`src/rtl/mips_pkg.sv`:
```
// Shared definitions for the MIPS memory-access/writeback stage.
package mips_pkg;

  // Access size codes as carried on in_size.
  localparam logic [1:0] SZ_B = 2'd0;
  localparam logic [1:0] SZ_H = 2'd1;
  localparam logic [1:0] SZ_W = 2'd2;

  // Exception codes reported on exc_code.
  localparam logic [1:0] EXC_ADEL = 2'd1;
  localparam logic [1:0] EXC_ADES = 2'd2;
  localparam logic [1:0] EXC_BUS  = 2'd3;

  typedef enum logic {
    ST_IDLE = 1'b0,
    ST_BUSY = 1'b1
  } state_t;

  // Half accesses need addr[0]=0; words (and the reserved code 3) need addr[1:0]=0.
  function automatic logic misaligned(input logic [1:0] size, input logic [1:0] lo);
    case (size)
      SZ_B:    return 1'b0;
      SZ_H:    return lo[0];
      default: return |lo;
    endcase
  endfunction

endpackage

```
`src/rtl/mips_mem_align.sv`:
```
// Byte-lane steering for stores and lane select / extension for loads.
module mips_mem_align
  import mips_pkg::*;
(
  input  logic [1:0]  st_size,
  input  logic [1:0]  st_lo,
  input  logic [31:0] st_data,
  output logic [3:0]  be,
  output logic [31:0] wdata,
  input  logic [1:0]  ld_size,
  input  logic        ld_sx,
  input  logic [1:0]  ld_lo,
  input  logic [31:0] rdata,
  output logic [31:0] ld_data
);

  logic [31:0] shifted;

  // Store side: byte enables follow the low address bits, data is replicated across lanes.
  always_comb begin
    // NOTE: every output of a combinational block gets a default first so no path leaves it unassigned (which would infer a latch).
    be    = 4'b0000;
    wdata = '0;
    case (st_size)
      SZ_B: begin
        be    = 4'b0001 << st_lo;
        wdata = {4{st_data[7:0]}};
      end
      SZ_H: begin
        be    = 4'b0011 << st_lo;
        wdata = {2{st_data[15:0]}};
      end
      default: begin
        be    = 4'b1111;
        wdata = st_data;
      end
    endcase
  end

  // Load side: bring the addressed lane down to bit 0, then sign- or zero-extend.
  always_comb begin
    shifted = rdata >> {ld_lo, 3'b000};
    ld_data = rdata;
    case (ld_size)
      SZ_B:    ld_data = {{24{ld_sx & shifted[7]}}, shifted[7:0]};
      SZ_H:    ld_data = {{16{ld_sx & shifted[15]}}, shifted[15:0]};
      default: ld_data = rdata;
    endcase
  end

endmodule

```
`src/rtl/mips_mem.sv`:
```
// MIPS I memory-access/writeback stage: single-beat req/ack bus access with
// byte lanes, load extension, alignment exceptions and an optional watchdog.
module mips_mem
  import mips_pkg::*;
#(
  parameter int unsigned TIMEOUT = 0,
  parameter int unsigned CW      = 8
) (
  input  logic        clock,
  input  logic        reset,
  input  logic        in_valid,
  input  logic        in_ld,
  input  logic        in_st,
  input  logic [1:0]  in_size,
  input  logic        in_sx,
  input  logic [31:0] in_addr,
  input  logic [31:0] in_data,
  input  logic [4:0]  in_rd,
  output logic        stall,
  output logic        mem_req,
  output logic        mem_we,
  output logic [31:0] mem_addr,
  output logic [3:0]  mem_be,
  output logic [31:0] mem_wdata,
  input  logic [31:0] mem_rdata,
  input  logic        mem_ack,
  output logic        wb_valid,
  output logic [4:0]  wb_rd,
  output logic [31:0] wb_data,
  output logic        exc,
  output logic [1:0]  exc_code,
  output logic [31:0] exc_addr
);

  // Counter value seen in the last BUSY cycle before the watchdog fires.
  localparam logic [CW-1:0] LIMIT = CW'((TIMEOUT > 0) ? TIMEOUT - 1 : 0);

  state_t      state, state_next;
  logic [CW-1:0] cnt;

  // Attributes of the outstanding access, held for load extraction and BadVAddr.
  logic [1:0]  lo_q;
  logic [1:0]  size_q;
  logic        sx_q;
  logic [4:0]  rd_q;
  logic        ld_q;

  logic        is_ld, is_st, is_mem, mis, timeout;
  logic [3:0]  be_gen;
  logic [31:0] wdata_gen, ld_data;

  // Both strobes set decodes as a load.
  assign is_ld   = in_ld;
  assign is_st   = in_st & ~in_ld;
  assign is_mem  = in_ld | in_st;
  assign mis     = misaligned(in_size, in_addr[1:0]);
  // An ack in the timeout cycle completes normally.
  assign timeout = (TIMEOUT != 0) && (state == ST_BUSY) && (cnt == LIMIT) && !mem_ack;

  mips_mem_align u_align (
    .st_size (in_size),
    .st_lo   (in_addr[1:0]),
    .st_data (in_data),
    .be      (be_gen),
    .wdata   (wdata_gen),
    .ld_size (size_q),
    .ld_sx   (sx_q),
    .ld_lo   (lo_q),
    .rdata   (mem_rdata),
    .ld_data (ld_data)
  );

  // State register.
  always_ff @(posedge clock) begin
    // NOTE: sequential state uses non-blocking assignments so every register samples pre-edge values.
    if (reset) state <= ST_IDLE;
    else       state <= state_next;
  end

  // Next-state logic: enter BUSY on an aligned ld/st, leave on ack or watchdog expiry.
  always_comb begin
    state_next = state;
    case (state)
      ST_IDLE: if (in_valid && is_mem && !mis) state_next = ST_BUSY;
      ST_BUSY: if (mem_ack || timeout)         state_next = ST_IDLE;
      default: state_next = ST_IDLE;
    endcase
  end

  // State-decoded outputs: the request is open exactly while BUSY.
  always_comb begin
    stall   = (state == ST_BUSY);
    mem_req = (state == ST_BUSY);
  end

  // Registered datapath: bus command capture, writeback and exception pulses.
  always_ff @(posedge clock) begin
    if (reset) begin
      cnt       <= '0;
      mem_we    <= 1'b0;
      mem_addr  <= '0;
      mem_be    <= '0;
      mem_wdata <= '0;
      lo_q      <= '0;
      size_q    <= '0;
      sx_q      <= 1'b0;
      rd_q      <= '0;
      ld_q      <= 1'b0;
      wb_valid  <= 1'b0;
      wb_rd     <= '0;
      wb_data   <= '0;
      exc       <= 1'b0;
      exc_code  <= '0;
      exc_addr  <= '0;
    end else begin
      wb_valid <= 1'b0;
      exc      <= 1'b0;
      case (state)
        ST_IDLE: begin
          if (in_valid) begin
            if (!is_mem) begin
              wb_valid <= (in_rd != 5'd0);
              wb_rd    <= in_rd;
              wb_data  <= in_addr;
            end else if (mis) begin
              exc      <= 1'b1;
              exc_code <= is_ld ? EXC_ADEL : EXC_ADES;
              exc_addr <= in_addr;
            end else begin
              mem_we    <= is_st;
              mem_addr  <= {in_addr[31:2], 2'b00};
              mem_be    <= be_gen;
              mem_wdata <= wdata_gen;
              lo_q      <= in_addr[1:0];
              size_q    <= in_size;
              sx_q      <= in_sx;
              rd_q      <= in_rd;
              ld_q      <= is_ld;
              cnt       <= '0;
            end
          end
        end
        ST_BUSY: begin
          if (mem_ack) begin
            mem_we <= 1'b0;
            if (ld_q) begin
              wb_valid <= (rd_q != 5'd0);
              wb_rd    <= rd_q;
              wb_data  <= ld_data;
            end
          end else if (timeout) begin
            mem_we   <= 1'b0;
            exc      <= 1'b1;
            exc_code <= EXC_BUS;
            exc_addr <= {mem_addr[31:2], lo_q};
          end else if (TIMEOUT != 0) begin
            cnt <= cnt + 1'b1;
          end
        end
        default: ;
      endcase
    end
  end

endmodule

```
`config.mk`:
```
export PLATFORM = ihp-sg13g2
export DESIGN_NAME = mips_mem
export DESIGN_NICKNAME = d
export VERILOG_FILES = /design/src/rtl/mips_pkg.sv /design/src/rtl/mips_mem_align.sv /design/src/rtl/mips_mem.sv
export SDC_FILE = /design/constraint.sdc
export NUM_CORES = 1
export LEC_CHECK = 0
export BUFFER_PORTS_ARGS = -buffer_cell sg13g2_buf_2
export CORE_MARGIN = 22
export CORE_UTILIZATION = 30
export CTS_BUF_LIST = sg13g2_buf_8 sg13g2_buf_16
export DETAILED_ROUTE_END_ITERATION = 6
export GPL_TIMING_DRIVEN = 1
export PLACE_DENSITY = 0.5
export SYNTH_ARGS = -nofsm -noshare
export SYNTH_HDL_FRONTEND = slang
export SYNTH_HIERARCHICAL = 1
export SYNTH_SLANG_ARGS = --single-unit
```
`constraint.sdc`:
```
create_clock -name clock -period 1.2 [get_ports clock]
set_clock_uncertainty 0.05 [all_clocks]
set_input_delay 0 -clock clock [delete_from_list [all_inputs] [get_ports clock]]
set_output_delay 0 -clock clock [all_outputs]
set_load 0.01 [all_outputs]
```
# Word level (Yosys, flattened, before mapping)

Cells that the tools add are included.

Output and inout port bits: 144
Input port bits: 110
Bits in registers: 152
Word-level logic and storage cells: 87

Shift operators: 3
Eq/ne operators: 9
Reduce and logical (&&, ||, !) cells: 12
Multiplexer cells: 40
Bitwise operators: 7

Operators by type and width:

| cell                | number |
|---|---|
| $mux 32             | 8 |
| $pmux 32 s2         | 3 |
| $shr 32x5->16       | 1 |
| $mux 5              | 4 |
| $reduce_and 4->1    | 4 |
| $mux 1              | 13 |
| $ne 2x2->1 const B  | 6 |
| $mux 2              | 5 |
| $pmux 1 s2          | 5 |
| $pmux 5 s2          | 1 |
| $reduce_bool 5->1   | 2 |
| $pmux 4 s2          | 1 |
| $eq 2x1->1 const B  | 2 |
| $logic_not 2->1     | 2 |
| $shl 1x2->4 const A | 1 |
| $shl 2x2->4 const A | 1 |
| $and 1x1->1         | 3 |
| $not 1->1           | 3 |
| $logic_and 1x1->1   | 2 |
| $ne 2x1->1 const B  | 1 |
| $reduce_or 2->1     | 1 |
| $logic_not 1->1     | 1 |
| $or 1x1->1          | 1 |

# Depth between registers and ports, before layout

Gate-level depths: netlist of run 1.

Depth in word-level cells: 6
Depth in mapped cells: 10
Gate-level depth less buffers: 8

# Cells and area by module

The synthesis of run 1 kept the hierarchy.

Modules (own cells, without submodules):

| module         | cells each | area each (um^2) | times used |
|---|---|---|---|
| mips_mem       | 735        | 13624.3          | 1 |
| mips_mem_align | 180        | 2082.3           | 1 |

# Worst setup path before layout of run 1

Ideal clock, no wire load.

Path kind: register -> register
Start point: reg lo_q[0]
End point: reg wb_data[30]
Buffers on the path: 2
Setup time: 0.126 ns
Data required time: 1.024 ns
Slack: -0.107 ns
Arrival: 1.132 ns
Cell stages (with the launch flop): 10
Path through: dfrbpq_1 mux2_1 mux4_1 and3_1 buf_4 buf_8 a21o_1 mux2_1 nor2_1 nor3_1

Longest elaborated chain between the ends: 6
Elaborated cells between the ends (all ways): 7
Classes of those cells: shift (1); mux (4); bitwise (2)

Ends and longest elaborated chain:

| element                        | RTL line                                   | RTL |
|---|---|---|
| start: declaration             | mips_mem.sv:42                             | `logic [1:0] lo_q;` |
| start signal: assignment       | mips_mem.sv:134                            | `lo_q <= in_addr[1:0];` |
| $shr 32x5->16 *                | mips_mem_align.sv:42                       | `shifted = rdata >> {ld_lo, 3'b000};` |
| $and 1x1->1 (on tied branches) | mips_mem_align.sv:46, mips_mem_align.sv:45 |  |
| $pmux 32 s2 *                  | mips_mem_align.sv:44                       | `case (ld_size)` |
| net ld_data[30]                | mips_mem.sv:50                             | `logic [31:0] wdata_gen, ld_data;` |
| $mux 32 *                      | mips_mem.sv:146                            | `if (ld_q) begin` |
| $mux 32 *                      | mips_mem.sv:144                            | `if (mem_ack) begin` |
| $pmux 32 s2 *                  | mips_mem.sv:118                            | `case (state)` |
| end signal: assignment         | mips_mem.sv:124                            | `wb_data <= in_addr;` |
| end signal: assignment         | mips_mem.sv:149                            | `wb_data <= ld_data;` |
| end: declaration               | mips_mem.sv:29                             | `output logic [31:0] wb_data,` |

The timed path passes the listed nets; every way through them passes the cells marked *. The select of a mux whose other input is x is not followed.
A chain may end at the register's enable or synchronous reset.

# Final worst setup path of run 1

Start point: reg lo_q[0]
End point: reg wb_data[21]

The elaborated chain is that of the path after synthesis.

==> flow_summary_export.csv, run 1 <==
group,metric,value,unit
status,violations,"max-fanout violations, negative setup slack",
synthesis,ys_types,35,
sta,slew_headroom,89.5,%
critical_path,crit_required,1400,ps
cells_and_area,fillers,3217,
place,portBuffers,251,
sta,fin_ws,-123,ps
synthesis,synth_flop_cell,"dfrbpq_1",
cells_and_area,syn2layout_area_growth,44.0,%
hold_path,hold_end,"wb_data[29]$_SDFFE_PP0P_",
synthesis,synth-seq-area-share,47.4,%
floorplanning,die_h,273,um
global_routing,grt_pass1_wl,65500,um
sta,min_period,1320,ps
power,power_density,654,nW/um^2
synthesis,yosysTopAreaCell,"dfrbpq_1",
drt,route.detailed.drc,0,
critical_path,r2r-start,"lo_q[0]$_SDFFE_PP0P_",
critical_path,path_max_fanout,6,
sta,timing.fmax,756,MHz
synthesis,yosysTopAreaCellShare,47.4,%
floorplanning,taps,0,
drt,post_drt_wl_per_cell,29.6,um
floorplanning,die_x,273,um
place,dp_slack,-142,ps
sta,slew_violations,0,
synthesis,yosysWarnings,4,
global_routing,grt_usage,7.92,%
synthesis,avgSynthCellArea,17.2,sq um
global_routing,grt_pass1_vias,8622,
critical_path,crit_type,"reg -> reg",
cts,root_buffer,"buf_8",
sta,hold_viol,0,
cells_and_area,diodes,0,
cts,tritoncts,"built",
cells_and_area,fin_nets,1633,
floorplanning,dieArea,74400,sq um
hold_path,min-delay-start,"mem_rdata[29]",
global_routing,antenna_found_initial,0,
cts,cts_max_level,5,
synthesis,ys_ff_latch,152,
cells_and_area,drive_gt1_share,35.7,%
critical_path,rr_worst_depth,8,
cells_and_area,instances_no_fill,1529,
sta,fanout_violations,1,
cts,cts_sinks,152,
drt,dr.pass1.iters,6,
floorplanning,rows,60,
drt,wl,45200,um
synthesis,synthesis.area,15700,sq um
drt,drtAntennaViolNets,0,
critical_path,reg2reg_to,"wb_data[21]$_SDFFE_PP0P_",
power,leakagePower,1970,nW
drt,drt-initial-drc-count,307,
drt,dr_total_vias,7998,
floorplanning,coreArea,51800,sq um
place,routabilityCongestion,0.558,
hold_path,hold_path.class,"in -> reg",
cells_and_area,multi_input_area,7020,sq um
global_routing,grt_start_max_net_pins,17,
cts,clk_latency,380,ps
hold_path,hold_depth,5,
cts,clockBufferDepth,3,
critical_path,setup.worst_path.start_class,"register",
drt,post_drt_via_cell_ratio,5.23,
power,max-vdd-ir-drop,19.6,mV
place,placedCellCount,1365,
sta,tightest_slew,263,ps
cells_and_area,final-seq-area,7450,sq um
sta,fin_crit_sh,110,%
global_routing,grt-ovfl-total,0,
floorplanning,pin_count,254,
critical_path,endpoint_kind,"register",
synthesis,synth_cells,915,
sta,rsz0062_at_grt,"yes",
synthesis,synthTopCellsByArea,"dfrbpq_1 (47%), mux2_1 (8.9%), nand2_1 (6.6%)",
critical_path,worst_ep_arrival_time,1530,ps
place,detailedPlacementHpwl,35600,um
sta,setup_viol_count_final,30,
cts,cts_made_buffers,49,
critical_path,r2r_slack,-120,ps
cts,cts.clk_slew.worst_paths,30,ps
status,status,"finished with violations",
sta,setup_tns,-2760,ps
job,maxCapViolations,0,
floorplanning,initial_utilization,30.3,%
## timing repair
action                     in CTS  in global routing
pin swaps                       5                 16
hold endpoints to repair      148                  0
setup buffers                   4                  5
gates resized for setup         6                 43
hold buffers                   99                  0
setup endpoints to repair      43                114
## flip-flops by register name, summed over array words and instances (netlist names), 4 cells and up
signal     cells
mem_addr      30
wb_rd          5
exc_addr      32
rd_q           5
mem_wdata     32
mem_be         4
wb_data       32
## how the worst max path moves through the flow
stage	slack [ps]	start	cells after the start	endpoint
2_1_floorplan	-70	lo_q[0]$_SDFFE_PP0P_	9	wb_data[30]$_SDFFE_PP0P_
3_3_place_gp	-110	lo_q[0]$_SDFFE_PP0P_	8	wb_data[25]$_SDFFE_PP0P_
3_5_place_dp	-140	lo_q[0]$_SDFFE_PP0P_	8	wb_data[29]$_SDFFE_PP0P_
4_1_cts	-110	lo_q[0]$_SDFFE_PP0P_	8	wb_data[29]$_SDFFE_PP0P_
5_1_grt	-200	lo_q[0]$_SDFFE_PP0P_	8	wb_data[3]$_SDFFE_PP0P_
6_report	-120	lo_q[0]$_SDFFE_PP0P_	8	wb_data[21]$_SDFFE_PP0P_
## per-layer routing
layer / GRT usage (%) / up-vias / wire, um / share of wire (%)
Metal2: 18.7 / 3623 / 23100 / 51
Metal4: 0.0822 / 0 / 891 / 2.0
Metal5: 0 / - / 0 / 0
Metal1: - / 4253 / - / -
Metal3: 13.4 / 122 / 21200 / 47
## cells in the mapped netlist (2+ instances only)
library cell	n
buf_16	10
a21o_1	17
and4_1	2
and3_1	2
o21ai_1	23
nand2b_1	5
nand2_1	143
a21oi_2	50
nand2_2	90
and2_1	3
a221oi_1	2
mux2_1	77
nand3_1	4
nor2b_2	3
a21oi_1	81
a22oi_1	17
buf_1	42
buf_8	9
nor3_1	42
buf_4	11
nor2b_1	11
dfrbpq_1	152
buf_2	13
nor4_1	2
nand4_1	2
inv_1	11
nor2_1	83
## layout make-up
cell class / count / share of cell area [%]
Clock buffer: 49 / 6.65
Clock inverter: 8 / 0.192
Inverter: 11 / 0.273
Multi-Input combinational cell: 665 / 31.0
Sequential cell: 152 / 32.9
Tie cell: 154 / 4.94
Timing Repair Buffer: 490 / 24.0
## placed cells by master, fill, tap and decap left out, drive strengths merged, types with 2 or more instances in the layout
master,n
buf,440
nand2,233
tiehi,152
dfrbpq,152
a21oi,131
dlygate4sd3,99
nor2,84
mux2,77
nor3,42
o21ai,23
inv,19
a22oi,17
a21o,17
nor2b,14
nand2b,5
nand3,4
and2,3
nand4,2
a221oi,2
nor4,2
tielo,2
or2,2
and4,2
and3,2
## power by group
group	internal, mW	switching (mW)
Clock	3.97	1.88
Combinational	0.840	0.848
Sequential	7.17	0.0946
Total	12.0	2.82
## worst max-delay path, cell delays in order (launching register included)
cell,delay [ps]
dfrbpq_2,220
mux2_1,210
mux4_1,190
and3_2,120
buf_4,100
a21o_1,110
mux2_1,120
nor2_2,60
nor3_2,30
## cells by family after synthesis
| logic type | synth area share [%] |
|---|---|
| AND/OR/NAND/NOR | 21.7 |
| AO/OA/AOI/OAI | 13.4 |
| flip-flops | 47.4 |
| buffers and inverters | 8.33 |
| multiplexers | 9.14 |
| other | 0.0924 |
## per-stage QoR
| step | hold WS, ps | util [%] | instance area (sq um) | power [mW] |
|---|---|---|---|---|
| 2_1_floorplan | 49.2 | - | 16800 | 8.18 |
| 3_3_place_gp | 127 | 37.0 | 19200 | 8.76 |
| 3_5_place_dp | 127 | 37.0 | 19200 | 8.77 |
| 4_1_cts | 2.25 | 43.2 | 22400 | 14.9 |
| 5_1_grt | 3.33 | 43.7 | 22600 | 15.3 |
| 6_report | 15.5 | 43.7 | 22600 | 14.8 |
(Power assumes the default switching activity.)
==> run 2: changes to the inputs <==
PLACE_DENSITY = 0.51   (was 0.5)
RECOVER_POWER = 50   (was not set)
SYNTH_HIERARCHICAL = not set   (was 1)
==> flow_summary_export.csv, run 2 <==
group,metric,value,unit
status,status,"finished with violations",
status,violations,"max-fanout violations",
cells_and_area,fillers,3012,
sta,tightest_slew,261,ps
synthesis,synth-seq-area-share,50.9,%
place,detailedPlacementHpwl,35100,um
sta,min_period,1160,ps
cts,cts_max_level,5,
cts,tritoncts,"built",
critical_path,endpoint_kind,"register",
sta,fanout_violations,1,
floorplanning,die_h,265,um
synthesis,ys_types,37,
cts,cts_sinks,152,
critical_path,worst_ep_arrival_time,1350,ps
floorplanning,dieArea,70100,sq um
sta,rsz0062_at_grt,"yes",
global_routing,grt_pass1_wl,64500,um
drt,post_drt_wl_per_cell,29.2,um
job,maxCapViolations,0,
power,power_density,681,nW/um^2
synthesis,synth_cells,899,
critical_path,slowest_delay,250,ps
cts,cts_made_buffers,49,
cells_and_area,reg.largest.list,"exc_addr (32), mem_wdata (32), wb_data (32)",
global_routing,grt-ovfl-total,0,
cells_and_area,drive_gt1_share,16.7,%
floorplanning,taps,0,
synthesis,synth.most_common_cell,"nand2_1",
cts,clk_latency,370,ps
cells_and_area,final_cell_mix,"nand2_1 (231), buf_1 (203), tiehi (152)",
synthesis,yosysTopAreaCellShare,50.9,%
cells_and_area,design_area,21400,sq um
drt,dr.pass1.iters,4,
cells_and_area,layout_commonest_cell,"nand2_1",
power,max-vdd-ir-drop,28.1,mV
synthesis,avgSynthCellArea,16.3,sq um
critical_path,crit_type,"reg -> reg",
critical_path,crit_required,1390,ps
global_routing,grt_start_max_net_pins,17,
floorplanning,initial_utilization,30.3,%
power,leakagePower,1810,nW
cells_and_area,syn2layout_area_growth,46.2,%
global_routing,grt_usage,8.21,%
synthesis,synthTopCellsByArea,"dfrbpq_1 (51%), nand2_1 (11%), a21oi_1 (7.9%)",
synthesis,synth_flop_cell,"dfrbpq_1",
sta,slew_violations,0,
sta,timing.fmax,862,MHz
critical_path,rr_worst_depth,6,
cells_and_area,fin_nets,1620,
drt,drt-initial-drc-count,436,
cells_and_area,diodes,0,
sta,hold_viol,0,
floorplanning,die_x,265,um
place,portBuffers,251,
hold_path,hold_path.class,"in -> reg",
cts,cts.clk_slew.worst_paths,30,ps
critical_path,cp_slowest_cell,"mux4_1",
drt,post_drt_via_cell_ratio,5.33,
cts,root_buffer,"buf_8",
drt,wl,44300,um
hold_path,hold_depth,4,
power,total_power,14.6,mW
sta,setup_viol_count_final,0,
critical_path,path_max_fanout,4,
drt,route.detailed.drc,0,
synthesis,ys_ff_latch,152,
global_routing,grt_pass1_vias,8426,
synthesis,yosysWarnings,1,
critical_path,setup.worst_path.start_class,"register",
floorplanning,rows,58,
global_routing,antenna_found_initial,0,
drt,dr_total_vias,8074,
synthesis,ys_top_cells_by_count,"nand2_1 (231), dfrbpq_1 (152), a21oi_1 (127)",
place,routabilityCongestion,0.565,
cts,clockBufferDepth,3,
synthesis,synthesis.area,14600,sq um
synthesis,yosysTopAreaCell,"dfrbpq_1",
drt,drtAntennaViolNets,0,
floorplanning,coreArea,48300,sq um
sta,slew_headroom,89.6,%
critical_path,crit_chain,"mux4_1 -> o21ai_1 -> a21oi_2 -> nor2b_2 -> buf_1 -> a221oi_1",
sta,fin_crit_sh,96.7,%
place,placed_area,18200,sq um
floorplanning,pin_count,254,
run 2: cell types whose count changed after synthesis, moves of 23 or more:
cell	change
nand2_2	-86
a21oi_2	-48
nand2_1	+88
mux2_1	-51
o21ai_1	+46
nor2_1	-30
a21oi_1	+46
nor3_1	-23
run 2: final timing paths:
kind	start	endpoint	slack, ps
worst max register to register	lo_q[0]$_SDFFE_PP0P_	wb_data[24]$_SDFFE_PP0P_	40
worst min register to register	mem_addr[18]$_SDFFE_PP0P_	mem_addr[18]$_SDFFE_PP0P_	240
worst min-delay path	in_addr[18]	mem_addr[18]$_SDFFE_PP0P_	140
worst max-delay path	lo_q[0]$_SDFFE_PP0P_	wb_data[24]$_SDFFE_PP0P_	40
run 2: cells by family (layout without fill, tap and decap cells):
logic type / count (synthesis) / in the layout / synth area share (%)
buffers and inverters: 99 / 564 / 8.54
and+or+nand+nor: 369 / 369 / 20.2
muxes: 27 / 27 / 3.49
DFF: 152 / 152 / 50.9
xor gates and xnor gates: 1 / 1 / 0.0992
other: 2 / 154 / 0.0992
AOI/OAI and AO/OA: 249 / 249 / 16.7
run 2: stage by stage:
step                hold slack, ps  utilization, %  setup TNS [ps]  std cells  worst slack (ps)
finish                         144            44.3               0       1516              40.0
global placement               141            37.6               0       1345              11.1
floorplan                     55.8               -               0       1051              74.8
detailed placement             142            37.6               0       1345              5.60
CTS                           96.8            44.6               0       1515              2.78
global route                   112            44.3            -179       1516             -32.8
run 2: power by group:
group	switching [mW]	total (mW)	internal, mW
registers	0.0814	7.24	7.16
clock network	1.89	5.87	3.97
logic	0.762	1.46	0.694
total	2.74	14.6	11.8
run 2: what timing repair did:
item,in CTS,in global routing
gates cloned,0,0
hold buffers,111,0
setup endpoints to repair,2,59
pin swaps,0,17
setup buffers,2,1
gates resized for setup,1,26
hold endpoints to repair,149,0
run 2: cell type report:
class                   instances  area (sq um)  share of cell area (%)
multi-input cells             646          5930                    27.7
repair buffers                492          5260                    24.6
flip-flops and latches        152          7450                    34.8
clock buffers                  49          1500                    7.03
inverters                      15          83.5                   0.390
clock inverters                 8          43.5                   0.204
tie cells                     154          1120                    5.23
run 2: metal layers:
| layer | wire [um] | track usage (%) | up-vias |
|---|---|---|---|
| Metal5 | 17 | 0 | - |
| Metal3 | 20000 | 13.2 | 106 |
| Metal2 | 23700 | 20.4 | 3713 |
| Metal4 | 578 | 0 | 2 |
| Metal1 | - | - | 4253 |
run 2: worst max-delay path, delay by kind of cell, from the launching register on:
kind / cells / cell delay (ps)
buf+inv: 1 / 140
flops: 1 / 220
mux: 1 / 250
compound gates: 3 / 250
simple gates: 1 / 140
==> run 3: changes to the inputs <==
CORE_UTILIZATION = 49   (was 30)
PLACE_DENSITY = 0.77   (was 0.51)
SYNTH_HIERARCHICAL = 1   (was not set)
==> flow_summary_export.csv, run 3 (same netlist as run 1, synthesis figures left out) <==
group,metric,value,unit
power,leakagePower,762,nW
floorplanning,dieArea,49700,sq um
sta,slew_violations,0,
cells_and_area,layout_commonest_cell,"buf_1",
drt,post_drt_wl_per_cell,28.8,um
sta,timing.fmax,709,MHz
critical_path,crit_required,1400,ps
floorplanning,coreArea,31700,sq um
hold_path,hold_depth,5,
cts,root_buffer,"buf_8",
status,status,"finished with violations",
sta,hold_ws,22.4,ps
job,maxCapViolations,0,
cells_and_area,syn2layout_area_growth,42.9,%
cells_and_area,diodes,0,
sta,setup_viol_count_final,32,
drt,drtAntennaViolNets,0,
critical_path,endpoint_kind,"register",
drt,wl,44100,um
floorplanning,initial_utilization,49.5,%
cts,tritoncts,"built",
global_routing,grt_pass1_vias,8600,
status,violations,"max-fanout violations, negative setup slack",
power,power_density,655,nW/um^2
global_routing,antenna_found_initial,0,
critical_path,setup.worst_path.start_class,"register",
place,detailedPlacementHpwl,32600,um
floorplanning,die_x,223,um
floorplanning,taps,0,
power,total_power,14.7,mW
cts,cts_max_level,5,
sta,fanout_violations,1,
cts,cts_made_buffers,49,
sta,setup_tns,-4960,ps
sta,min_period,1410,ps
cts,clockBufferDepth,3,
sta,tightest_slew,264,ps
floorplanning,rows,47,
place,routabilityCongestion,0.579,
critical_path,rr_worst_depth,9,
drt,dr.pass1.iters,5,
cts,cts_sinks,152,
power,max-vdd-ir-drop,28.8,mV
place,portBuffers,251,
drt,route.detailed.drc,0,
cells_and_area,final_cell_mix,"buf_1 (209), buf_2 (157), tiehi (152)",
place,placedCellCount,1362,
global_routing,grt-ovfl-total,0,
sta,slew_headroom,89.5,%
sta,fin_ws,-210,ps
floorplanning,pin_count,254,
hold_path,hold_path.class,"in -> reg",
floorplanning,die_h,223,um
place,dp_slack,-147,ps
sta,fin_crit_sh,118,%
critical_path,worst_ep_arrival_time,1610,ps
sta,rsz0062_at_grt,"yes",
cells_and_area,instances_no_fill,1534,
cts,clk_latency,370,ps
global_routing,grt_start_max_net_pins,17,
critical_path,crit_type,"reg -> reg",
cells_and_area,reg.largest.list,"exc_addr (32), mem_wdata (32), wb_data (32)",
global_routing,grt_pass1_wl,64300,um
global_routing,grt_usage,11.6,%
cells_and_area,drive_gt1_share,27.8,%
cts,cts.clk_slew.worst_paths,30,ps
cells_and_area,fin_nets,1637,
critical_path,path_max_fanout,8,
drt,drt-initial-drc-count,569,
sta,hold_viol,0,
drt,dr_total_vias,8632,
drt,post_drt_via_cell_ratio,5.63,
==> run 3: worst paths after layout <==
check | from | end | slack, ps
worst min-delay path | mem_rdata[23] | wb_data[23]$_SDFFE_PP0P_ | 20
worst min register to register | exc_addr[28]$_SDFFE_PP0P_ | exc_addr[28]$_SDFFE_PP0P_ | 240
worst max register to register | lo_q[0]$_SDFFE_PP0P_ | wb_data[22]$_SDFFE_PP0P_ | -210
worst max-delay path | lo_q[0]$_SDFFE_PP0P_ | wb_data[22]$_SDFFE_PP0P_ | -210
==> run 3: final cells by class <==
class                           instances  area, sq um
Sequential cell                       152         7450
Timing Repair Buffer                  494         5100
Clock buffer                           49         1500
Fill cell                            1447         9280
Multi-Input combinational cell        665         7160
Inverter                               11         59.9
Clock inverter                          9         49.0
Tie cell                              154         1120
==> run 3: critical path, stage by stage (launching register included) <==
cell and delay [ps]:
dfrbpq_2 210, buf_2 100, mux2_1 170, mux4_1 190, and3_2 130, buf_8 100
a21o_1 100, mux2_1 130, nor2_2 80, nor3_2 40
==> run 3: routing by layer <==
metal	track usage (%)	routed length (um)	up-vias
Metal1	-	-	4258
Metal3	17.1	18400	390
Metal5	0	84	-
Metal4	0.840	2770	11
Metal2	30.0	22900	3973
==> run 3: repair_timing <==
action / 4_1_cts / 5_1_grt
setup endpoints to repair: 51 / 121
pin swaps: 12 / 20
gates cloned: 0 / 0
endpoints found under the hold margin: 148 / 0
hold buffers: 100 / 0
setup buffers: 7 / 9
resized for setup: 29 / 55
==> run 3: stage by stage <==
stage               util, %  area, sq um
global route           70.7        22400
detailed placement     59.8        19000
CTS                    70.5        22400
finish                 70.7        22400
floorplan                 -        16800
global placement       59.8        19000
==> run 3: power breakdown <==
group	total, mW	switching [mW]	internal [mW]
registers	7.26	0.0900	7.17
logic	1.66	0.882	0.780
clock network	5.77	1.80	3.97
